[src/rtl/blockmem_arbiter_if.sv]
// rtl/blockmem_arbiter_if.sv - requester, response and blockmem signals of blockmem_arbiter
interface blockmem_arbiter_if #(
   parameter int NREQ  = 2,
   parameter int BITS  = 10,
   parameter int DEPTH = 640
);
   localparam int ADDR_W = $clog2(DEPTH) + 1;

   logic [NREQ-1:0]        req_valid;
   logic [NREQ-1:0]        req_write;
   logic [NREQ*ADDR_W-1:0] req_addr;
   logic [NREQ*BITS-1:0]   req_wdata;
   logic [NREQ-1:0]        req_ready;
   logic [NREQ-1:0]        rsp_valid;
   logic [BITS-1:0]        rsp_rdata;
   logic                   rsp_err;
   logic                   mem_wen;
   logic [ADDR_W-1:0]      mem_waddr;
   logic [BITS-1:0]        mem_wdata;
   logic                   mem_ren;
   logic [ADDR_W-1:0]      mem_raddr;
   logic [BITS-1:0]        mem_rdata;

   modport slave (
      input  req_valid, req_write, req_addr, req_wdata, mem_rdata,
      output req_ready, rsp_valid, rsp_rdata, rsp_err,
             mem_wen, mem_waddr, mem_wdata, mem_ren, mem_raddr
   );

   modport master (
      output req_valid, req_write, req_addr, req_wdata, mem_rdata,
      input  req_ready, rsp_valid, rsp_rdata, rsp_err,
             mem_wen, mem_waddr, mem_wdata, mem_ren, mem_raddr
   );
endinterface

[src/rtl/blockmem_arbiter.sv]
// rtl/blockmem_arbiter.sv - round-robin sharing of one blockmem among NREQ requesters
// Write and read ports each have their own arbiter and pointer; read data returns one cycle after grant.
module blockmem_arbiter #(
   parameter int NREQ  = 2,
   parameter int BITS  = 10,
   parameter int DEPTH = 640
) (
   input  logic                clk,
   input  logic                rst_n,
   blockmem_arbiter_if.slave   bus
);
   localparam int ADDR_W = $clog2(DEPTH) + 1;
   localparam int PTR_W  = (NREQ > 1) ? $clog2(NREQ) : 1;
   localparam logic [ADDR_W-1:0] DEPTH_A = ADDR_W'(DEPTH);

   logic [PTR_W-1:0]  wr_ptr_q, wr_ptr_d;
   logic [PTR_W-1:0]  rd_ptr_q, rd_ptr_d;
   logic [NREQ-1:0]   rsp_valid_q, rsp_valid_d;
   logic              rsp_err_q, rsp_err_d;

   logic [NREQ-1:0]   wr_cand, rd_cand;
   logic              wr_found, rd_found;
   logic              wr_go, rd_go;
   logic [PTR_W-1:0]  wr_idx, rd_idx;
   logic [ADDR_W-1:0] wr_addr, rd_addr;
   logic              wr_in_range, rd_in_range;

   function automatic logic [PTR_W-1:0] ring_add(input logic [PTR_W-1:0] base, input int step);
      int sum;
      sum = int'(base) + step;
      if (sum >= NREQ) sum = sum - NREQ;
      return PTR_W'(sum);
   endfunction

   // First candidate at or after ptr, searching upward modulo NREQ.
   function automatic void pick(input logic [NREQ-1:0] cand, input logic [PTR_W-1:0] ptr,
                                output logic found, output logic [PTR_W-1:0] idx);
      found = 1'b0;
      idx   = ptr;
      for (int k = 0; k < NREQ; k++) begin
         logic [PTR_W-1:0] c;
         c = ring_add(ptr, k);
         if (!found && cand[c]) begin
            found = 1'b1;
            idx   = c;
         end
      end
   endfunction

   always_comb begin
      wr_cand = bus.req_valid & bus.req_write;
      rd_cand = bus.req_valid & ~bus.req_write;
      pick(wr_cand, wr_ptr_q, wr_found, wr_idx);
      pick(rd_cand, rd_ptr_q, rd_found, rd_idx);

      wr_go       = wr_found & rst_n;
      rd_go       = rd_found & rst_n;
      wr_addr     = bus.req_addr[wr_idx*ADDR_W +: ADDR_W];
      rd_addr     = bus.req_addr[rd_idx*ADDR_W +: ADDR_W];
      wr_in_range = (wr_addr < DEPTH_A);
      rd_in_range = (rd_addr < DEPTH_A);

      bus.req_ready = '0;
      if (wr_go) bus.req_ready[wr_idx] = 1'b1;
      if (rd_go) bus.req_ready[rd_idx] = 1'b1;

      // Out-of-range accesses are granted but never reach the memory.
      bus.mem_wen   = wr_go & wr_in_range;
      bus.mem_waddr = wr_addr;
      bus.mem_wdata = bus.req_wdata[wr_idx*BITS +: BITS];
      bus.mem_ren   = rd_go & rd_in_range;
      bus.mem_raddr = rd_addr;

      wr_ptr_d = wr_go ? ring_add(wr_idx, 1) : wr_ptr_q;
      rd_ptr_d = rd_go ? ring_add(rd_idx, 1) : rd_ptr_q;

      rsp_valid_d = '0;
      if (rd_go) rsp_valid_d[rd_idx] = 1'b1;
      rsp_err_d = rd_go & ~rd_in_range;
   end

   always_ff @(posedge clk or negedge rst_n) begin
      if (!rst_n) begin
         wr_ptr_q    <= '0;
         rd_ptr_q    <= '0;
         rsp_valid_q <= '0;
         rsp_err_q   <= 1'b0;
      end else begin
         wr_ptr_q    <= wr_ptr_d;
         rd_ptr_q    <= rd_ptr_d;
         rsp_valid_q <= rsp_valid_d;
         rsp_err_q   <= rsp_err_d;
      end
   end

   assign bus.rsp_valid = rsp_valid_q;
   assign bus.rsp_err   = rsp_err_q;
   assign bus.rsp_rdata = rsp_err_q ? '0 : bus.mem_rdata;
endmodule

[src/flat_wrapper.sv]
// flat-port wrapper written by rule: the top's interface ports become plain ports
module blockmem_arbiter_flat 
#(
   parameter int NREQ  = 2,
   parameter int BITS  = 10,
   parameter int DEPTH = 640
)
  (clk, rst_n, bus_req_valid, bus_req_write, bus_req_addr, bus_req_wdata, bus_mem_rdata, bus_req_ready, bus_rsp_valid, bus_rsp_rdata, bus_rsp_err, bus_mem_wen, bus_mem_waddr, bus_mem_wdata, bus_mem_ren, bus_mem_raddr);
  blockmem_arbiter_if #(.NREQ(NREQ), .BITS(BITS), .DEPTH(DEPTH)) bus_i ();
  input  logic clk;
  input  logic rst_n;
  input wire logic [$bits(bus_i.req_valid)-1:0] bus_req_valid;
  input wire logic [$bits(bus_i.req_write)-1:0] bus_req_write;
  input wire logic [$bits(bus_i.req_addr)-1:0] bus_req_addr;
  input wire logic [$bits(bus_i.req_wdata)-1:0] bus_req_wdata;
  input wire logic [$bits(bus_i.mem_rdata)-1:0] bus_mem_rdata;
  output wire logic [$bits(bus_i.req_ready)-1:0] bus_req_ready;
  output wire logic [$bits(bus_i.rsp_valid)-1:0] bus_rsp_valid;
  output wire logic [$bits(bus_i.rsp_rdata)-1:0] bus_rsp_rdata;
  output wire logic [$bits(bus_i.rsp_err)-1:0] bus_rsp_err;
  output wire logic [$bits(bus_i.mem_wen)-1:0] bus_mem_wen;
  output wire logic [$bits(bus_i.mem_waddr)-1:0] bus_mem_waddr;
  output wire logic [$bits(bus_i.mem_wdata)-1:0] bus_mem_wdata;
  output wire logic [$bits(bus_i.mem_ren)-1:0] bus_mem_ren;
  output wire logic [$bits(bus_i.mem_raddr)-1:0] bus_mem_raddr;
  assign bus_i.req_valid = bus_req_valid;
  assign bus_i.req_write = bus_req_write;
  assign bus_i.req_addr = bus_req_addr;
  assign bus_i.req_wdata = bus_req_wdata;
  assign bus_i.mem_rdata = bus_mem_rdata;
  assign bus_req_ready = bus_i.req_ready;
  assign bus_rsp_valid = bus_i.rsp_valid;
  assign bus_rsp_rdata = bus_i.rsp_rdata;
  assign bus_rsp_err = bus_i.rsp_err;
  assign bus_mem_wen = bus_i.mem_wen;
  assign bus_mem_waddr = bus_i.mem_waddr;
  assign bus_mem_wdata = bus_i.mem_wdata;
  assign bus_mem_ren = bus_i.mem_ren;
  assign bus_mem_raddr = bus_i.mem_raddr;
  blockmem_arbiter #(.NREQ(NREQ), .BITS(BITS), .DEPTH(DEPTH)) u_core (.clk(clk), .rst_n(rst_n), .bus(bus_i));
endmodule
[config.mk]
export PLATFORM = asap7
export DESIGN_NAME = blockmem_arbiter_flat
export DESIGN_NICKNAME = d
export VERILOG_FILES = /design/src/rtl/blockmem_arbiter_if.sv /design/src/rtl/blockmem_arbiter.sv /design/src/flat_wrapper.sv
export SDC_FILE = /design/constraint.sdc
export NUM_CORES = 1
export LEC_CHECK = 0
export ABC_AREA = 1
export CAP_MARGIN = 40
export CORE_UTILIZATION = 54
export CORNER = WC
export DETAILED_ROUTE_END_ITERATION = 16
export DONT_BUFFER_PORTS = 1
export GPL_TIMING_DRIVEN = 1
export PLACE_DENSITY = 0.74
export SLEW_MARGIN = 10
export SYNTH_ARGS = -nofsm -noshare
export SYNTH_HDL_FRONTEND = slang
export SYNTH_SLANG_ARGS = --single-unit
[constraint.sdc]
# times in ps, capacitances in fF
create_clock -name clk -period 380 [get_ports clk]
set_input_delay 76 -clock clk [delete_from_list [all_inputs] [get_ports clk]]
set_output_delay 76 -clock clk [all_outputs]
set_load 0.5 [all_outputs]
==> results.md, run 1 <==
- Total CTS buffers: 3
- Residual DRC count: 0
- Via count: about 1300
- Most frequent cells in the layout: AO21x1 (31), INVx1 (21), AND2x4 (17)
- FMAX: around 2300 MHz
- Largest net degree at the start of global routing: 20
- WP data arrival: 364 ps
- CTS tree: done
- VDD IR max: around 3200 uV
- GRT Residual Overflow: 0
- Leakage Power: between 200 and 250 nW
- Nets: between 200 and 250
- Hold WC Path Type: input pin to async pin
- Unrepaired setup endpoints after global routing: yes
- # diodes: 0
- Post-route cell area: 19.0 um^2
- Failing checks: negative setup slack
- Synth warn: 1
- Row Count: 18
- Slowest-stage cell, CP: DFFASRHQNx1
- Layout Skew: 0.844 ps
- Final worst-path setup slack: -59.9 ps
- Final ANT Viol Nets: 0
- Worst hold margin: between 15 and 20 ps
- Startpoint types: flop
- Slew headroom: around two thirds
- Horiz. Die Dim: about 7 um
- Fraction of layout cells with a size suffix above 1: about two fifths
- Max-Cap Viols: 0
- CP top delay family: flip-flops
- Die ar.: about 52 um^2
- Mapped Cells: 150
- Core Area: between 20 and 25 um^2
- Fillers: about 140
- Critical Path RT: a little over 300 ps
- Chip Height: ~7 um
- WL/cell: between 1.5 and 2 um
- Gpl congestion: a little under 0.5
- IO Count: around 110
- Sequential area share after synthesis: 13.1%
- Slowest stage delay, CP: 101 ps
- Commonest non-fill, non-tap cell in the layout: AO21x1
- Final hold violation count: 0
- Worst skew pair latency: 51 ps
- Syn avg cell area: between 0.09 and 0.1 um^2
- Clk slew on worst S/H paths: roughly 20 ps
- Outcome: finished, violations left
- Post-synthesis instance area: about 15 um^2
- Critical path, cell by cell: INVx2 -> OAI21x1 -> BUFx3 -> AOI21x1 -> NOR2x1 -> AOI21x1 -> NOR3x1
- Crit Path Class: flop to primary output
- # H-tree levels: 1
- Vias in the first global route: between 1000 and 1500
- Critical Path Fanout Max: 4
- Post-layout util: between 70% and 80%
- Total wire length: around 410 um
- Overall power: roughly 110 uW
- Root Buffer: BUFx2
- CTS Sinks: 5
- Setup Viol. Count Final: 35
- TritonRoute pass-1 iters: 2
- Detail Placement HPWL: 356 um
- Final worst path period share: 116%
- Dpl cell area: approximately 16 um^2
- Unique cell type count in the Yosys netlist: 20
- Worst Path Buf+Inv: 2
- Worst path most repeated cell: AOI21x1
- Iter 0 DRT Violations: 35
- First-pass GRT wire length: about 610 um
- Final min period: 440 ps
- Setup crit end kind: primary output
- Power Dens Cells: 5560 nW/um^2
- Global Route Usage Sum: 9.31%
- Yosys reg bits: 5
- Worst-margin pin slew: ~110 ps
- Final setup TNS: -1155 ps
- Drt via density: 6.30
- Layout area overhead: 31.0%
- CTS Buffer Depth: 2
- Port Buffers: 0
- Initial Util: between 50 and 60%
- Pins Over Slew Limit: 0
==> synthesized netlist by cell type <==
library cell / count / area share (%)
AND2x2: 31 / 19
AO21x1: 31 / 19
INVx1: 21 / 6.3
AOI21x1: 13 / 10
NOR2x1: 10 / 6.0
OAI21x1: 8 / 6.4
AND3x1: 7 / 4.2
BUFx2: 5 / 2.5
DFFASRHQNx1: 5 / 13
INVx2: 5 / 2.0
NAND2x1: 3 / 1.8
NAND2x2: 2 / 2.0
NOR2x2: 2 / 2.0
BUFx3: 1 / 0.60
BUFx6f: 1 / 1.0
INVx5: 1 / 0.70
MAJx2: 1 / 0.90
NAND3x1: 1 / 1.1
NOR3x1: 1 / 1.1
TIEHIx1: 1 / 0.30
==> metrics by stage <==
step	setup slack, ps	instances
6_report	-59.9	210
5_1_grt	-74.7	210
4_1_cts	-52.5	208
3_5_place_dp	-2.30	194
3_3_place_gp	1.21	194
2_1_floorplan	-28.6	154
==> layout make-up <==
class | count | area, um^2 | share of cell area [%]
clock buffers | 4 | 0.292 | 1.53
inverters | 27 | 1.34 | 7.06
multi-input cells | 110 | 11.9 | 62.4
flip-flops and latches | 5 | 1.90 | 9.98
well taps | 36 | 1.05 | 5.53
tie cells | 5 | 0.219 | 1.15
repair buffers | 23 | 2.35 | 12.4
==> sequential cells by signal (all words and copies together), names as in the netlist <==
register,flops
u_core.bus.rsp_valid,2
u_core.bus.rsp_err,1
u_core.rd_ptr_q,1
u_core.wr_ptr_q,1
==> logic make-up (layout without fill, tap and decap cells) <==
group	count (synthesis)	after routing	share of synthesized area (%)
adders and majority gates	1	1	0.905
buffers and inverters	34	54	13.2
DFF	5	5	13.1
other	1	5	0.302
AOI/OAI and AO/OA	52	52	35.6
and+or+nand+nor	57	57	37.0
==> final timing paths <==
| check | from | to | slack, ps | cells past startpoint |
|---|---|---|---|---|
| max | u_core.rd_ptr_q$_DFFE_PN0P_ | bus_mem_ren | -60 | 7 |
| min | rst_n | u_core.bus.rsp_valid[0]$_DFF_PN0_ | 15 | 1 |
| max reg2reg | u_core.rd_ptr_q$_DFFE_PN0P_ | u_core.bus.rsp_err$_DFF_PN0_ | 0.06 | 9 |
| min reg2reg | u_core.rd_ptr_q$_DFFE_PN0P_ | u_core.rd_ptr_q$_DFFE_PN0P_ | 149 | 3 |
| max in group asynchronous | rst_n | u_core.rd_ptr_q$_DFFE_PN0P_ | 349 | 1 |
| min in group clk | rst_n | u_core.bus.rsp_valid[1]$_DFF_PN0_ | 43 | 2 |
==> report_power, final <==
| group | internal, mW | switching, mW | leakage (nW) |
|---|---|---|---|
| clock network | 0.00819 | 0.00505 | 3.77 |
| logic | 0.0422 | 0.0374 | 208 |
| registers | 0.0112 | 0.00138 | 10.7 |
==> repair_timing <==
action / 4_1_cts / 5_1_grt
hold buffers: 1 / 0
hold endpoints to repair: 5 / 0
pin swaps: 13 / 3
setup endpoints to repair: 34 / 36
setup buffers: 8 / 2
cloned: 1 / 0
gates resized for setup: 26 / 4
==> per-layer routing <==
metal / vias up / GRT usage, % / share of wire [%] / wire, um
M1: 518 / - / - / -
M2: 614 / 15.4 / 26 / 108
M3: 138 / 17.9 / 41 / 170
M4: 52 / 6.48 / 20 / 84
M5: 0 / 6.28 / 12 / 50
M6: 0 / 0 / 0 / 0
M7: - / 0 / 0 / 0
==> worst register-to-register path: cells and delay by family (launching register included) <==
| family | cells | stage delay (ps) |
|---|---|---|
| and+or+nand+nor | 1 | 28 |
| AOI/OAI and AO/OA | 4 | 97 |
| buffers and inverters | 4 | 123 |
| DFF | 1 | 101 |
Power figures use the tool's default switching activity.
==> run 2, diff against run 1 <==
--- a/config.mk
+++ b/config.mk
@@ -6,7 +6,6 @@
 export NUM_CORES = 1
 export LEC_CHECK = 0
 export ABC_AREA = 1
-export CAP_MARGIN = 40
 export CORE_UTILIZATION = 54
 export CORNER = WC
 export DETAILED_ROUTE_END_ITERATION = 16
==> constraint.sdc (replaced) <==
# times in ps, capacitances in fF
create_clock -name clk -period 390 [get_ports clk]
set_input_delay 78 -clock clk [delete_from_list [all_inputs] [get_ports clk]]
set_output_delay 78 -clock clk [all_outputs]
set_load 0.5 [all_outputs]
==> run 2 against run 1 <==
  * The flow still finishes with violations (negative setup slack)
  * Sequential power hardly changed
  * Largest cell class unchanged
  * Combinational power shrank 4.6%
  * Via count rose by 2.8%
  * Final cell count shrank 0.48%
  * Sequential share of layout area increased by 0.14 points
==> results.md, run 2 (synthesized netlist as in run 1, its figures left out) <==
- Outcome: finished, violations left
- Failing checks: negative setup slack
- CTS Buffer Depth: 2
- Worst R2R End: u_core.bus.rsp_err$_DFF_PN0_
- Global Route M4 Usage: around 6.4%
- Core Area: around 25 um^2
- Clock Power Share: roughly an eighth
- GRT Residual Overflow: 0
- Overall power: about 100 uW
- Layout Skew: about 1.5 ps
- Setup Viol. Count Final: 33
- Setup crit end kind: primary output
- Row Count: 18
- Die ar.: between 50 and 60 um^2
- Layout area overhead: 29.1%
- Final ANT Viol Nets: 0
- Nets: roughly 230
- Max reg flops: 2
- Critical Path RT: roughly 310 ps
- Sequential Power Share: between 10% and 20%
- Horiz. Die Dim: 7.18 um
- M4 wire len: approximately 80 um
- Chip Height: between 7 and 8 um
- Slew headroom: between 60% and 70%
- Pins Over Slew Limit: 0
- Fraction of layout cells with a size suffix above 1: around two fifths
- Detail Placement HPWL: about 360 um
- M2 wire length: roughly 100 um
- Final setup TNS: -998 ps
- Via count: 1359
- Final hold violation count: 0
- Multi-input logic area: 11.8 um^2
- Power Dens Cells: between 5000 and 6000 nW/um^2
- Worst-margin pin slew: approximately 100 ps
- Crit Path Class: flop to primary output
- # diodes: 0
- # H-tree levels: 1
- Residual DRC count: 0
- Reg-to-reg startpoint: u_core.rd_ptr_q$_DFFE_PN0P_
- Global Route Usage Sum: 9.49%
- IO Count: between 100 and 150
- Startpoint types: flop
- CTS Sinks: 5
- Gpl congestion: between 0.4 and 0.5
- Total CTS buffers: 3
- Port Buffers: 0
- Max-Cap Viols: 0
- GR peak layer: M3
- Clk slew on worst S/H paths: roughly 18 ps
- Largest net degree at the start of global routing: 20
- Combinational power share: ~75%
- Grt M3 use: between 10% and 20%
- Hold WC Path Type: input pin to async pin
- Reg2reg path depth: 9
- M3 WL: between 150 and 200 um
- Initial Util: between 50 and 60%
- Root Buffer: BUFx2
- Final min period: roughly 440 ps
- Post-route cell area: between 15 and 20 um^2
- First-pass GRT wire length: 631 um
- FMAX: approximately 2300 MHz
- Register area: approximately 1.9 um^2
- Switch share: between 40% and 50%
- Iter 0 DRT Violations: 40
- Drt via density: approximately 6.5
- TritonRoute pass-1 iters: 2
- Fillers: about 140
- Commonest non-fill, non-tap cell in the layout: AO21x1
- Leakage Power: approximately 220 nW
- Vias in the first global route: around 1400
- WP data arrival: about 360 ps
- Most frequent cells in the layout: AO21x1 (31), INVx1 (20), AND2x4 (17)
- Final worst-path setup slack: -48.4 ps
- Final worst path period share: 112%
- VDD IR max: about 2400 uV
- Critical Path Fanout Max: 8
- Switching pwr: roughly 42 uW
- Worst skew pair latency: between 50 and 60 ps
- Placed insts: around 200
- Unrepaired setup endpoints after global routing: yes
- WL/cell: 2.00 um
- M2 Use GR: between 10% and 20%
- CTS tree: done
- Dpl cell area: approximately 16 um^2
- Pre-CTS setup slack: between 1.5 and 2 ps
- R2R Setup Slk: between 10 and 15 ps
- Final Non-Filler Cells: around 210
- Total wire length: ~420 um
- Internal power: 58.8 uW
-- run 2: cell count changes in the layout (fill, tap and decap cells not counted), sizes merged --
| cell | before | now |
|---|---|---|
| BUF | 27 | 25 |
| MAJ | 1 | 2 |
-- run 2: worst max-delay path, stage by stage (launching register included) --
cell and delay [ps]:
DFFASRHQNx1 99, INVx2 29, OAI21x1 38, NAND2x2 41, BUFx6f 38, AND3x1 37
AO21x1 25
-- run 2: power groups by stage --
stage	sequential [mW]	combinational, mW	clock, mW
after global routing	0.0126	0.0798	0.0133
after floorplan	0.0123	0.0534	0
after detailed placement	0.0125	0.0612	0
final	0.0125	0.0761	0.0126
after CTS	0.0123	0.0748	0.0127
after global placement	0.0124	0.0602	0
-- run 2: final cells by class --
| type | instances | share of cell area, % |
|---|---|---|
| clock buffers | 4 | 1.56 |
| multi-input cells | 111 | 63.0 |
| repair buffers | 21 | 11.4 |
| flip-flops and latches | 5 | 10.1 |
| tie cells | 5 | 1.17 |
| well taps | 36 | 5.60 |
| inverters | 27 | 7.24 |
-- run 2: worst max-delay path by stage --
stage | to | startpoint
after detailed placement | bus_mem_raddr[7] | u_core.rd_ptr_q$_DFFE_PN0P_
after floorplan | bus_mem_ren | u_core.rd_ptr_q$_DFFE_PN0P_
final | bus_mem_raddr[3] | u_core.rd_ptr_q$_DFFE_PN0P_
after global routing | bus_mem_ren | u_core.rd_ptr_q$_DFFE_PN0P_
after CTS | bus_mem_ren | u_core.rd_ptr_q$_DFFE_PN0P_
after global placement | bus_mem_ren | u_core.rd_ptr_q$_DFFE_PN0P_
-- run 2: stage by stage --
step | util, % | hold slack (ps)
2_1_floorplan | - | 49.8
3_3_place_gp | 64.7 | 49.9
3_5_place_dp | 64.7 | 49.9
4_1_cts | 74.2 | 18.5
5_1_grt | 75.1 | 16.9
6_report | 75.1 | 18.6
-- run 2: repair_timing --
item,CTS,global route
setup buffers,5,3
pin swaps,5,2
cloned,1,0
hold buffers,1,0
hold endpoints to repair,5,0
endpoints found under the setup margin,33,34
resized for setup,37,1
-- run 2: per-layer routing --
metal	up-vias	share of wire, %
M3	149	44
M6	0	0
M7	-	0
M1	519	-
M4	56	19
M2	635	24
M5	0	12
==> run 3, diff against run 2 <==
--- a/config.mk
+++ b/config.mk
@@ -6,12 +6,13 @@
 export NUM_CORES = 1
 export LEC_CHECK = 0
 export ABC_AREA = 1
+export CAP_MARGIN = 0
 export CORE_UTILIZATION = 54
 export CORNER = WC
 export DETAILED_ROUTE_END_ITERATION = 16
 export DONT_BUFFER_PORTS = 1
 export GPL_TIMING_DRIVEN = 1
-export PLACE_DENSITY = 0.74
+export PLACE_DENSITY = 0.83
 export SLEW_MARGIN = 10
 export SYNTH_ARGS = -nofsm -noshare
 export SYNTH_HDL_FRONTEND = slang
==> run 3 against run 2 <==
  * The run still ends with negative setup slack unresolved
  * Via count increased by 2.2%
  * Register-to-register slack improved by 3 ps
  * Core utilization increased by 2.1 points
  * Non-clock buffer count increased by 4
  * Sequential power about the same
  * Combinational power increased by 3%
  * First-iteration DRC count decreased by 43%
  * Global-route usage increased by 0.25 points
  * Count of clock-buffer cells in the layout unchanged
==> results.md, run 3 (synthesized netlist as in run 1, its figures left out) <==
- Fraction of layout cells with a size suffix above 1: a little over two fifths
- FMAX: roughly 2300 MHz
- Chip Height: ~7.2 um
- Via count: around 1400
- # H-tree levels: 1
- Hold WC Path Type: input pin to async pin
- Final setup TNS: -835 ps
- Drt via density: 6.52
- Nets: ~240
- Vias in the first global route: 1412
- CTS Buffer Depth: 2
- Gpl congestion: between 0.5 and 0.6
- Setup Viol. Count Final: 32
- Post-layout util: 77.3%
- Dpl cell area: between 15 and 20 um^2
- Pre-CTS setup slack: -2.29 ps
- Switch share: between 40% and 50%
- Iter 0 DRT Violations: 23
- Max-Cap Viols: 0
- Clock Power Share: between 10% and 20%
- Critical Path RT: just over 300 ps
- Power Dens Cells: approximately 5400 nW/um^2
- TritonRoute pass-1 iters: 2
- IO Count: ~110
- Port Buffers: 0
- Initial Util: between 50% and 60%
- Sequential Power Share: between 10% and 20%
- Core Area: between 20 and 25 um^2
- Final hold violation count: 0
- Worst Path Buf+Inv: 2
- Combinational power share: between 70 and 80%
- Die ar.: 51.6 um^2
- CTS Sinks: 5
- GRT Residual Overflow: 0
- Commonest non-fill, non-tap cell in the layout: AO21x1
- Layout area overhead: 32.8%
- Final min period: 436 ps
- Largest net degree at the start of global routing: 20
- Root Buffer: BUFx2
- Post-route cell area: 19.3 um^2
- Outcome: finished, violations left
- Switching pwr: between 40 and 50 uW
- Critical Path Fanout Max: 4
- Failing checks: negative setup slack
- Worst-margin pin slew: around 100 ps
- CP top delay family: flip-flops
- Slowest stage delay, CP: approximately 98 ps
- VDD IR max: roughly 2400 uV
- Final Non-Filler Cells: ~210
- Internal power: between 50 and 60 uW
- Final ANT Viol Nets: 0
- First-pass GRT wire length: roughly 650 um
- Most frequent cells in the layout: AO21x1 (31), INVx1 (21), AND2x4 (18)
- Clk slew on worst S/H paths: ~18 ps
- Worst path most repeated cell: AOI21x1
- WL/cell: around 2 um
- Startpoint types: flop
- Max reg flops: 2
- Critical path, cell by cell: INVx2 -> OAI21x1 -> BUFx3 -> AOI21x1 -> NOR2x1 -> AOI21x1 -> NOR3x1
- Row Count: 18
- Crit Path Class: flop to primary output
- CTS tree: done
- Leakage Power: ~220 nW
- Pins Over Slew Limit: 0
- WP data arrival: between 300 and 400 ps
- Detail Placement HPWL: 369 um
- Residual DRC count: 0
- Setup crit end kind: primary output
- Final worst path period share: 112%
- # diodes: 0
- Worst skew pair latency: between 50 and 60 ps
- Total CTS buffers: 3
- Layout Skew: a little under 2 ps
- R2R Setup Slk: between 15 and 20 ps
- Unrepaired setup endpoints after global routing: yes
- Total wire length: around 430 um
- Final worst-path setup slack: -46.4 ps
- Slowest-stage cell, CP: DFFASRHQNx1
- Global Route Usage Sum: about a tenth
- Placed insts: ~190
- Slew headroom: 67.5%
- Horiz. Die Dim: slightly above 7 um
run 3: worst reg2reg max path: stages, from the launching register on:
cell and delay [ps]:
DFFASRHQNx1 98, INVx2 29, OAI21x1 37, BUFx3 46, AOI21x1 23, NOR2x1 26
BUFx3 34, INVx3 12, OAI21x1 17, AOI21x1 18
run 3: final timing paths:
kind | start | to | cells past startpoint
max | u_core.rd_ptr_q$_DFFE_PN0P_ | bus_mem_ren | 7
min | rst_n | u_core.wr_ptr_q$_DFFE_PN0P_ | 1
max reg2reg | u_core.rd_ptr_q$_DFFE_PN0P_ | u_core.bus.rsp_err$_DFF_PN0_ | 9
min reg2reg | u_core.rd_ptr_q$_DFFE_PN0P_ | u_core.rd_ptr_q$_DFFE_PN0P_ | 3
max in group asynchronous | rst_n | u_core.rd_ptr_q$_DFFE_PN0P_ | 1
min in group clk | bus_req_addr[8] | u_core.bus.rsp_err$_DFF_PN0_ | 4
run 3: per-stage QoR:
step                      power (mW)  hold slack (ps)
after global placement        0.0719             49.9
after global routing           0.107             17.1
after CTS                      0.101             18.9
after detailed placement      0.0731             49.9
after floorplan               0.0658             49.8
final                          0.103             18.9
run 3: routing by layer:
layer  share of wire [%]  up-vias  GRT usage (%)  routed length (um)
M7                     0        -              0                   0
M4                    18       57           6.23                  79
M6                     0        0              0                   0
M1                     -      527              -                   -
M3                    42      152           18.9                 182
M5                    12        0           5.86                  53
M2                    27      653           17.1                 117
run 3: power groups by stage:
stage	logic, mW	clock network (mW)	registers [mW]
2_1_floorplan	0.0534	0	0.0123
3_3_place_gp	0.0596	0	0.0123
3_5_place_dp	0.0607	0	0.0124
4_1_cts	0.0759	0.0127	0.0123
5_1_grt	0.0818	0.0134	0.0124
6_report	0.0781	0.0128	0.0123
run 3: cell type report:
| type | instances | area [um^2] |
|---|---|---|
| clock buffer | 4 | 0.292 |
| fill | 117 | 5.67 |
| inverter | 27 | 1.34 |
| multi-input combinational | 111 | 12.1 |
| sequential | 5 | 1.90 |
| tap | 36 | 1.05 |
| tie | 5 | 0.219 |
| timing repair buffer | 25 | 2.36 |
run 3: timing repair:
| item | 4_1_cts | 5_1_grt |
|---|---|---|
| hold buffers | 1 | 0 |
| gates cloned | 1 | 0 |
| setup buffers | 8 | 5 |
| pin swaps | 8 | 5 |
| hold endpoints to repair | 5 | 0 |
| resized for setup | 35 | 5 |
| setup endpoints to repair | 35 | 34 |
